===== config.mk =====
export PLATFORM = asap7
export DESIGN_NAME = pc_fetch_ctrl
export DESIGN_NICKNAME = d
export VERILOG_FILES = /design/src/rtl/pc_fetch_ctrl.sv
export SDC_FILE = /design/constraint.sdc
export NUM_CORES = 1
export LEC_CHECK = 0
export BUFFER_PORTS_ARGS = -buffer_cell BUFx2_ASAP7_75t_R
export CORE_ASPECT_RATIO = 1.25
export CORE_UTILIZATION = 40
export CORNER = TC
export CTS_CLUSTER_DIAMETER = 5
export DETAILED_ROUTE_END_ITERATION = 10
export PLACE_DENSITY = 0.7
export SYNTH_ARGS = -nofsm -noshare
export SYNTH_HDL_FRONTEND = slang
export SYNTH_SLANG_ARGS = --single-unit

===== constraint.sdc =====
# times in ps, capacitances in fF
create_clock -name clk_i -period 490 [get_ports clk_i]
set_clock_uncertainty 15 [all_clocks]
set_input_delay 98 -clock clk_i [delete_from_list [all_inputs] [get_ports clk_i]]
set_output_delay 98 -clock clk_i [all_outputs]
set_load 3 [all_outputs]

===== src/rtl/pc_fetch_ctrl.sv =====
// rtl/pc_fetch_ctrl.sv - BIP-2 program counter and instruction-fetch sequencer (optional PC_OVF_TRAP_EN)
// Sequence: IDLE -> FETCH (ROM req/ack) -> ISSUE (decoder valid/ready) -> FETCH ...

module pc_fetch_ctrl #(
    parameter int MSB_ROM  = 11,
    parameter int LSB      = 0,
    parameter int INSTR_W  = 16,
    parameter int RESET_PC = 0
) (
    input  logic                   clk_i,
    input  logic                   rst_i,
    input  logic [MSB_ROM-1:LSB]   pc_next_i,
    input  logic                   stall_i,
    output logic [MSB_ROM-1:LSB]   pc_o,
    output logic [MSB_ROM-1:LSB]   rom_addr_o,
    output logic                   rom_req_o,
    input  logic                   rom_ack_i,
    input  logic [INSTR_W-1:0]     rom_data_i,
    output logic [INSTR_W-1:0]     instr_o,
    output logic                   instr_valid_o,
    input  logic                   instr_ready_i,
    output logic                   trap_o
);

    localparam int PC_W = MSB_ROM - LSB;

`ifdef PC_OVF_TRAP_EN
    typedef enum logic [1:0] {S_IDLE, S_FETCH, S_ISSUE, S_HALT} state_t;
`else
    typedef enum logic [1:0] {S_IDLE, S_FETCH, S_ISSUE} state_t;
`endif

    state_t              state;
    logic [MSB_ROM-1:LSB] pc_q;
    logic                accept;
    logic                wrap;

    assign pc_o       = pc_q;
    assign rom_addr_o = pc_q;

    // The decoder takes the instruction only when the pipeline is not stalled.
    assign accept = (state == S_ISSUE) && instr_ready_i && !stall_i;
    assign wrap   = (&pc_q) && (pc_next_i == '0);

`ifdef PC_OVF_TRAP_EN
    logic trap_q;
    assign trap_o = trap_q;
`else
    assign trap_o = 1'b0;
`endif

    always_ff @(posedge clk_i) begin
        if (rst_i) begin
            state         <= S_IDLE;
            pc_q          <= PC_W'(RESET_PC);
            rom_req_o     <= 1'b0;
            instr_valid_o <= 1'b0;
            instr_o       <= '0;
`ifdef PC_OVF_TRAP_EN
            trap_q        <= 1'b0;
`endif
        end else begin
            case (state)
                S_IDLE: begin
                    state     <= S_FETCH;
                    rom_req_o <= 1'b1;
                end
                S_FETCH: begin
                    if (rom_ack_i) begin
                        instr_o       <= rom_data_i;
                        instr_valid_o <= 1'b1;
                        rom_req_o     <= 1'b0;
                        state         <= S_ISSUE;
                    end
                end
                S_ISSUE: begin
                    if (accept) begin
                        instr_valid_o <= 1'b0;
`ifdef PC_OVF_TRAP_EN
                        if (wrap) begin
                            trap_q <= 1'b1;
                            state  <= S_HALT;
                        end else begin
                            pc_q      <= pc_next_i;
                            rom_req_o <= 1'b1;
                            state     <= S_FETCH;
                        end
`else
                        // A wrap simply loads zero and keeps fetching.
                        pc_q      <= pc_next_i;
                        rom_req_o <= 1'b1;
                        state     <= S_FETCH;
`endif
                    end
                end
`ifdef PC_OVF_TRAP_EN
                S_HALT: begin
                    rom_req_o     <= 1'b0;
                    instr_valid_o <= 1'b0;
                end
`endif
                default: begin
                    state         <= S_IDLE;
                    rom_req_o     <= 1'b0;
                    instr_valid_o <= 1'b0;
                end
            endcase
        end
    end

    logic unused_wrap;
    assign unused_wrap = wrap;

endmodule


==> reports/qor_table.md, run 1 <==
| Step | Parameter | This run |
| --- | --- | --- |
| clocking | Number of buffers created by CTS | 5 |
| yosys | Post-synthesis average cell area | 0.1279 um2 |
| clocking | Number of sinks driven by the clock tree | 30 |
| global routing | Global-route wire length before repair | 641 um |
| flow run | MaxCap Viol Count | 0 |
| power | P_leak | 0.02280 uW |
| route | WL M2 | 155 um |
| clocking | CTS resizes | 0 |
| route | Number of detailed-route iterations in the first pass | 3 |
| yosys | Count of mapped cells out of synthesis | 155 |
| timing | Part of the cycle the worst path needs | 73.05% |
| critical path | Required arrival time at the worst endpoint | 377 ps |
| route | Remaining antenna violation count after routing | 0 |
| yosys | Number of synthesized register bits | 30 |
| yosys | Xor and xnor area share after synthesis | 0% |
| clocking | Setup repair bufs after CTS | 0 |
| critical path | Delay-heaviest family, CP | flip-flops |
| clocking | Number of buffers inserted by hold repair at cts | 0 |
| die | Io pins | 73 |
| clocking | Post-CTS clock slew at the launch and capture registers of the worst setup and hold paths | 29 ps |
| final layout | Relative area change from synthesis to final layout | 27.06% |
| die | Count of standard-cell rows | 28 |
| die | Initial Util | 41.87% |
| critical path | Peak per-stage delay on the critical path | 121 ps |
| critical path | Buffers & Inverters on Critical Path | 2 |
| route | Highest routed layer | M5 |
| route | M3 Wirelength | 176 um |
| clocking | Clock root buffer | BUFx2 |
| placement | Post-place setup slack | 192.8 ps |
| final layout | Fraction of layout instances using a drive strength above 1 | 55.98% |
| route | Overall via count from detail_route | 1,595 |
| critical path | Instance count on the critical path | 2 |
| route | Total Routed Length | 428 um |
| die | Core region area | 47.36 um2 |
| timing | Relative slew slack | 48.28% |
| min path | Type of the worst min-delay path | register to register |
| yosys | Count of different cell masters after synthesis | 21 |
| route | Per-cell via count in the routed design | 6.019 |
| placement | I/O Buffers | 71 |
| yosys | Sequential-to-total area share from yosys stat | 44.12% |
| placement | Routability congestion estimate from global placement | 0.5190 |
| die | Die height | 9.871 um |
| clocking | Deepest clock path buffer count | 2 |
| placement | Detail Placement HPWL | 312.4 um |
| final layout | # diodes | 0 |
| critical path | Arrival time at the worst endpoint | 245 ps |
| global routing | Pin count of the biggest net entering global routing | 32 |
| timing | Slew Viols, Final | 0 |
| global routing | All-Layer GR Usage | 6.239% |
| route | Number of design rule violations left after detail routing | 0 |
| timing | Maximum clock frequency | 2.794 GHz |
| die | Area of the die | 81.90 um2 |
| critical path | Cells on worst reg2reg path | 3 |
| final layout | Post-layout nets | 240 |
| yosys | Net Count, Synth | 187 |
| critical path | Maximum fanout encountered on the critical timing path | 22 |
| min path | Worst hold path stage count | 2 |
| timing | Hold violation count in the final report | 0 |
| yosys | Simple-gate share of the synthesized area | 17.13% |
| power | Overall power after layout | 156.6 uW |
| yosys | Fraction of the mapped netlist area in adder cells | 0% |
| timing | RSZ-0062 raised after global routing | no |
| yosys | Yosys warns | 1 |
| yosys | Post-synthesis compound-gate area fraction | 19.56% |
| power | Power density over the cells | 6216 mW/mm2 |
| run status | Run status | finished clean |
| timing | Worst-margin pin slew | 165.5 ps |
| global routing | Number of global-route vias before repair | 1,431 |
| die | Die X | 8.297 um |
| critical path | Worst Setup Start Kind | register |
| route | M4 routed wirelength | 72 um |
| timing | Final critical delay including setup and external delays | 357.9 ps |
| yosys | Dominant combinational cell family by area after synthesis | compound AO/OA/AOI/OAI gates |
| global routing | Total overflow reported by the global router | 0 |
| critical path | Critical Setup Path Class | register to output port |
| timing | Setup total negative slack | 0 ps |
| route | DRC violation total after the first TritonRoute iteration | 44 |
| clocking | TritonCTS clock tree | built |
| critical path | Critical Path, Cell by Cell | INVx4 > BUFx2 |
| clocking | Level count of the clock H-tree | 2 |
| clocking | Skew-Pair Late Insertion Delay | 49 ps |
| timing | Final Setup Violations | 0 |
| critical path | Critical path endpoint category | output port |
| timing | PnR worst setup slack | 132.1 ps |
| critical path | Crit-path slowest cell | DFFHQNx1 |
| final layout | Number of filler instances in the final layout | 258 |
| route | Routed wirelength normalized by instance count | 1.615 um |
| yosys | Synthesized cell area | 19.83 um2 |
| power | Max VDD drop | 1228 uV |
[cells in the mapped netlist]
cell,count,share of area (%)
INVx2,1,0.29
TIELOx1,1,0.22
BUFx12f,1,1.3
BUFx3,2,0.88
BUFx2,20,7.4
OA21x2,4,2.1
OR5x1,11,6.5
AO32x1,1,0.59
INVx4,1,0.44
AND2x2,1,0.44
BUFx6f,1,0.74
OR4x1,16,8.2
BUFx4f,1,0.59
AND4x1,1,0.51
OA211x2,28,16
INVx1,30,6.6
AND3x1,1,0.44
DFFHQNx1,30,44
AND3x4,1,1.0
INVx3,2,0.74
AO21x1,1,0.44
[cells by family (layout without fill, tap and decap cells)]
logic type             count (synthesis)  in the layout
AOI/OAI and AO/OA                     34             34
other                                  1              1
DFF                                   30             30
buffers and inverters                 59            113
and+or+nand+nor                       31             31
[per-layer routing]
layer,up-vias,global-route usage [%]
M2,805,13.50
M1,642,-
M6,0,0
M3,117,9.962
M7,-,0
M5,0,3.018
M4,31,4.803
[final timing paths]
check | slack [ps] | start | to
setup / recovery | 132 | state[0]$_SDFFE_PP0P_ | rom_req_o
hold / removal | 55 | instr_valid_o$_SDFFE_PP0P_ | instr_valid_o$_SDFFE_PP0P_
setup reg to reg | 209 | state[1]$_SDFFE_PP0P_ | pc_o[2]$_SDFFE_PP0P_
hold reg to reg | 55 | instr_valid_o$_SDFFE_PP0P_ | instr_valid_o$_SDFFE_PP0P_
[worst register-to-register path, stage delays in order (launching register included)]
cell	delay, ps
DFFHQNx1	97
INVx3	49
AND4x1	68
OA211x2	40
[power by group]
group | total (uW) | internal, uW | switching (uW)
Combinational | 29.6 | 14.1 | 15.5
Clock | 45.9 | 21.4 | 24.5
Sequential | 81.0 | 77.9 | 3.10
Total | 157 | 114 | 43.1
[cell type report]
class / instances / area (um2) / area share (%)
Tap cell: 56 / 1.633 / 6.481
Clock buffer: 8 / 0.7144 / 2.836
Sequential cell: 30 / 8.748 / 34.72
Multi-Input combinational cell: 65 / 7.275 / 28.88
Tie cell: 1 / 0.04374 / 0.1736
Timing Repair Buffer: 71 / 5.176 / 20.54
Inverter: 34 / 1.604 / 6.366
[state kept, by name, indices dropped and copies added (netlist names)]
name,cells
state,2
instr_o,16
instr_valid_o,1
pc_o,11
[stage by stage]
stage	utilization [%]	cells	hold WS [ps]	instance area, um2
after floorplan	-	155	66.43	19.83
after global placement	51.69	257	54.51	24.48
after detailed placement	51.69	257	55.62	24.48
after CTS	53.20	265	54.93	25.19
after global routing	53.20	265	58.32	25.19
final	53.20	265	55.02	25.19
[cells in the final DEF, fill, tap and decap left out]
cell type	Yosys	layout
BUFx4f	1	3
OR5x1	11	11
AND4x1	1	1
AND3x1	1	1
AND2x2	1	1
AND3x4	1	1
INVx3	2	2
TIELOx1	1	1
OA21x2	4	4
OR4x1	16	16
DFFHQNx1	30	30
BUFx2	20	76
INVx1	30	30
OA211x2	28	28
AO32x1	1	1
AO21x1	1	1
INVx4	1	1
INVx2	1	1
Note: power is estimated with default switching activity, not from simulation.
==> run 2: changes to the inputs <==
- clock period: 490 -> 370 ps (I/O delays scaled with it)
==> reports/qor_table.md, run 2 (same netlist as run 1, synthesis figures left out) <==
| Step | Parameter | This run |
| --- | --- | --- |
| clocking | Post-CTS clock slew at the launch and capture registers of the worst setup and hold paths | 27 ps |
| final layout | Post-layout nets | 242 |
| clocking | Deepest clock path buffer count | 2 |
| die | Core region area | 47.36 um2 |
| global routing | Total overflow reported by the global router | 0 |
| power | Reg power frac | 54.2% |
| final layout | Most frequent cells in the layout | 78 x BUFx2, 30 x INVx1, 30 x DFFHQNx1, 28 x OA211x2, 16 x OR4x1 |
| die | Io pins | 73 |
| power | P_leak | 0.02273 uW |
| clocking | Skew-Pair Late Insertion Delay | 49 ps |
| critical path | Arrival time at the worst endpoint | 205 ps |
| global routing | All-Layer GR Usage | 6.286% |
| critical path | Maximum fanout encountered on the critical timing path | 14 |
| route | Total Routed Length | 415 um |
| global routing | Global-route wire length before repair | 650 um |
| critical path | Critical Path, Cell by Cell | INVx4 > BUFx2 |
| global routing | Pin count of the biggest net entering global routing | 24 |
| timing | Final Setup Violations | 0 |
| run status | Run status | finished clean |
| placement | Cell count after placement | 259 |
| clocking | Number of buffers created by CTS | 5 |
| clocking | Clock root buffer | BUFx2 |
| clocking | Level count of the clock H-tree | 2 |
| timing | Slew Viols, Final | 0 |
| timing | Setup total negative slack | 0 ps |
| route | Remaining antenna violation count after routing | 0 |
| final layout | Fraction of layout instances using a drive strength above 1 | 56.19% |
| power | Power density over the cells | 7807 mW/mm2 |
| route | Routed wirelength normalized by instance count | 1.560 um |
| critical path | Worst Setup Start Kind | register |
| route | Per-cell via count in the routed design | 5.902 |
| timing | Worst-margin pin slew | 128.8 ps |
| final layout | # diodes | 0 |
| final layout | Number of flip-flops in the largest register | 16 |
| route | WL M2 | 164 um |
| critical path | Critical path endpoint category | output port |
| power | Max VDD drop | 1254 uV |
| placement | I/O Buffers | 71 |
| die | Die height | 9.871 um |
| route | M3 Wirelength | 160 um |
| power | Combinational share of power | 20.7% |
| power | Overall power after layout | 196.5 uW |
| placement | Detail Placement HPWL | 309.3 um |
| route | Number of detailed-route iterations in the first pass | 2 |
| power | Cell internal pwr | 141.4 uW |
| die | Count of standard-cell rows | 28 |
| route | Overall via count from detail_route | 1,570 |
| power | Clock power share | 25.1% |
| final layout | Post-layout instance count excluding filler cells | 266 |
| timing | Maximum clock frequency | 3.402 GHz |
| final layout | Top register by number of flip-flops | instr_o |
| timing | Relative slew slack | 59.75% |
| clocking | TritonCTS clock tree | built |
| min path | Type of the worst min-delay path | primary input to register |
| route | DRC violation total after the first TritonRoute iteration | 19 |
| clocking | CTS resizes | 0 |
| global routing | Number of global-route vias before repair | 1,503 |
| final layout | Relative area change from synthesis to final layout | 26.91% |
| timing | Part of the cycle the worst path needs | 79.45% |
| critical path | Crit-path slowest cell | DFFHQNx1 |
| critical path | Required arrival time at the worst endpoint | 281 ps |
| power | Net switching power figure | 54.99 uW |
| placement | Routability congestion estimate from global placement | 0.5127 |
| final layout | Number of filler instances in the final layout | 264 |
| die | Area of the die | 81.90 um2 |
| power | Switching power share of the total | 27.99% |
| die | Initial Util | 41.87% |
| die | Die X | 8.297 um |
| critical path | Critical Setup Path Class | register to output port |
| timing | Final critical delay including setup and external delays | 294.0 ps |
| timing | Hold violation count in the final report | 0 |
| clocking | Number of sinks driven by the clock tree | 30 |
| final layout | Most common library cell in the layout ignoring fill and taps | BUFx2 |
| route | Number of design rule violations left after detail routing | 0 |
| route | M4 routed wirelength | 66 um |
| clocking | Number of buffers inserted by hold repair at cts | 0 |
| timing | RSZ-0062 raised after global routing | no |
| clocking | Setup repair bufs after CTS | 0 |
| critical path | Peak per-stage delay on the critical path | 93 ps |
| flow run | MaxCap Viol Count | 0 |
## run 2: layout make-up
type                    count  area, um2  share of cell area (%)
flip-flops and latches     30      8.748                   34.76
multi-input cells          65      7.275                   28.91
repair buffers             73      5.351                   21.26
well taps                  56      1.633                   6.489
inverters                  34      1.604                   6.373
clock buffers               7     0.5103                   2.028
tie cells                   1    0.04374                  0.1738
## run 2: worst max-delay path: cells and delay by family, from the launching register on
family	cells	cell delay, ps
DFF	1	93
buffers and inverters	2	62
## run 2: metrics by stage
stage               hold WS, ps  worst slack, ps  utilization, %  cell area (um2)
floorplan                 66.43            156.5               -            19.83
global route              47.43            65.58           53.14            25.17
global placement          54.68            93.23           52.06            24.65
CTS                       50.04            74.76           53.14            25.17
finish                    51.58            76.04           53.14            25.17
detailed placement        55.04            91.07           52.06            24.65
## run 2: worst paths after layout
kind	end	slack, ps	depth (start not counted)	start
worst min-delay path	instr_valid_o$_SDFFE_PP0P_	52	3	rom_ack_i
worst min register to register	instr_valid_o$_SDFFE_PP0P_	54	2	instr_valid_o$_SDFFE_PP0P_
worst max register to register	pc_o[5]$_SDFFE_PP0P_	89	3	state[1]$_SDFFE_PP0P_
worst max-delay path	rom_req_o	76	2	state[0]$_SDFFE_PP0P_
## run 2: metal layers
| layer | track usage, % | part of all wire, % |
|---|---|---|
| M2 | 13.48 | 40 |
| M3 | 10.11 | 39 |
| M4 | 5.059 | 16 |
| M5 | 2.862 | 5.5 |
| M6 | 0 | 0 |
| M7 | 0 | 0 |
## run 2: power groups by stage
| stage | logic, uW | registers, uW | clock network (uW) |
|---|---|---|---|
| after floorplan | 31.2 | 109 | 0 |
| after global placement | 40.8 | 111 | 0 |
| after detailed placement | 40.8 | 111 | 0 |
| after CTS | 40.9 | 106 | 49.7 |
| after global routing | 42.6 | 107 | 52.9 |
| final | 40.7 | 106 | 49.3 |
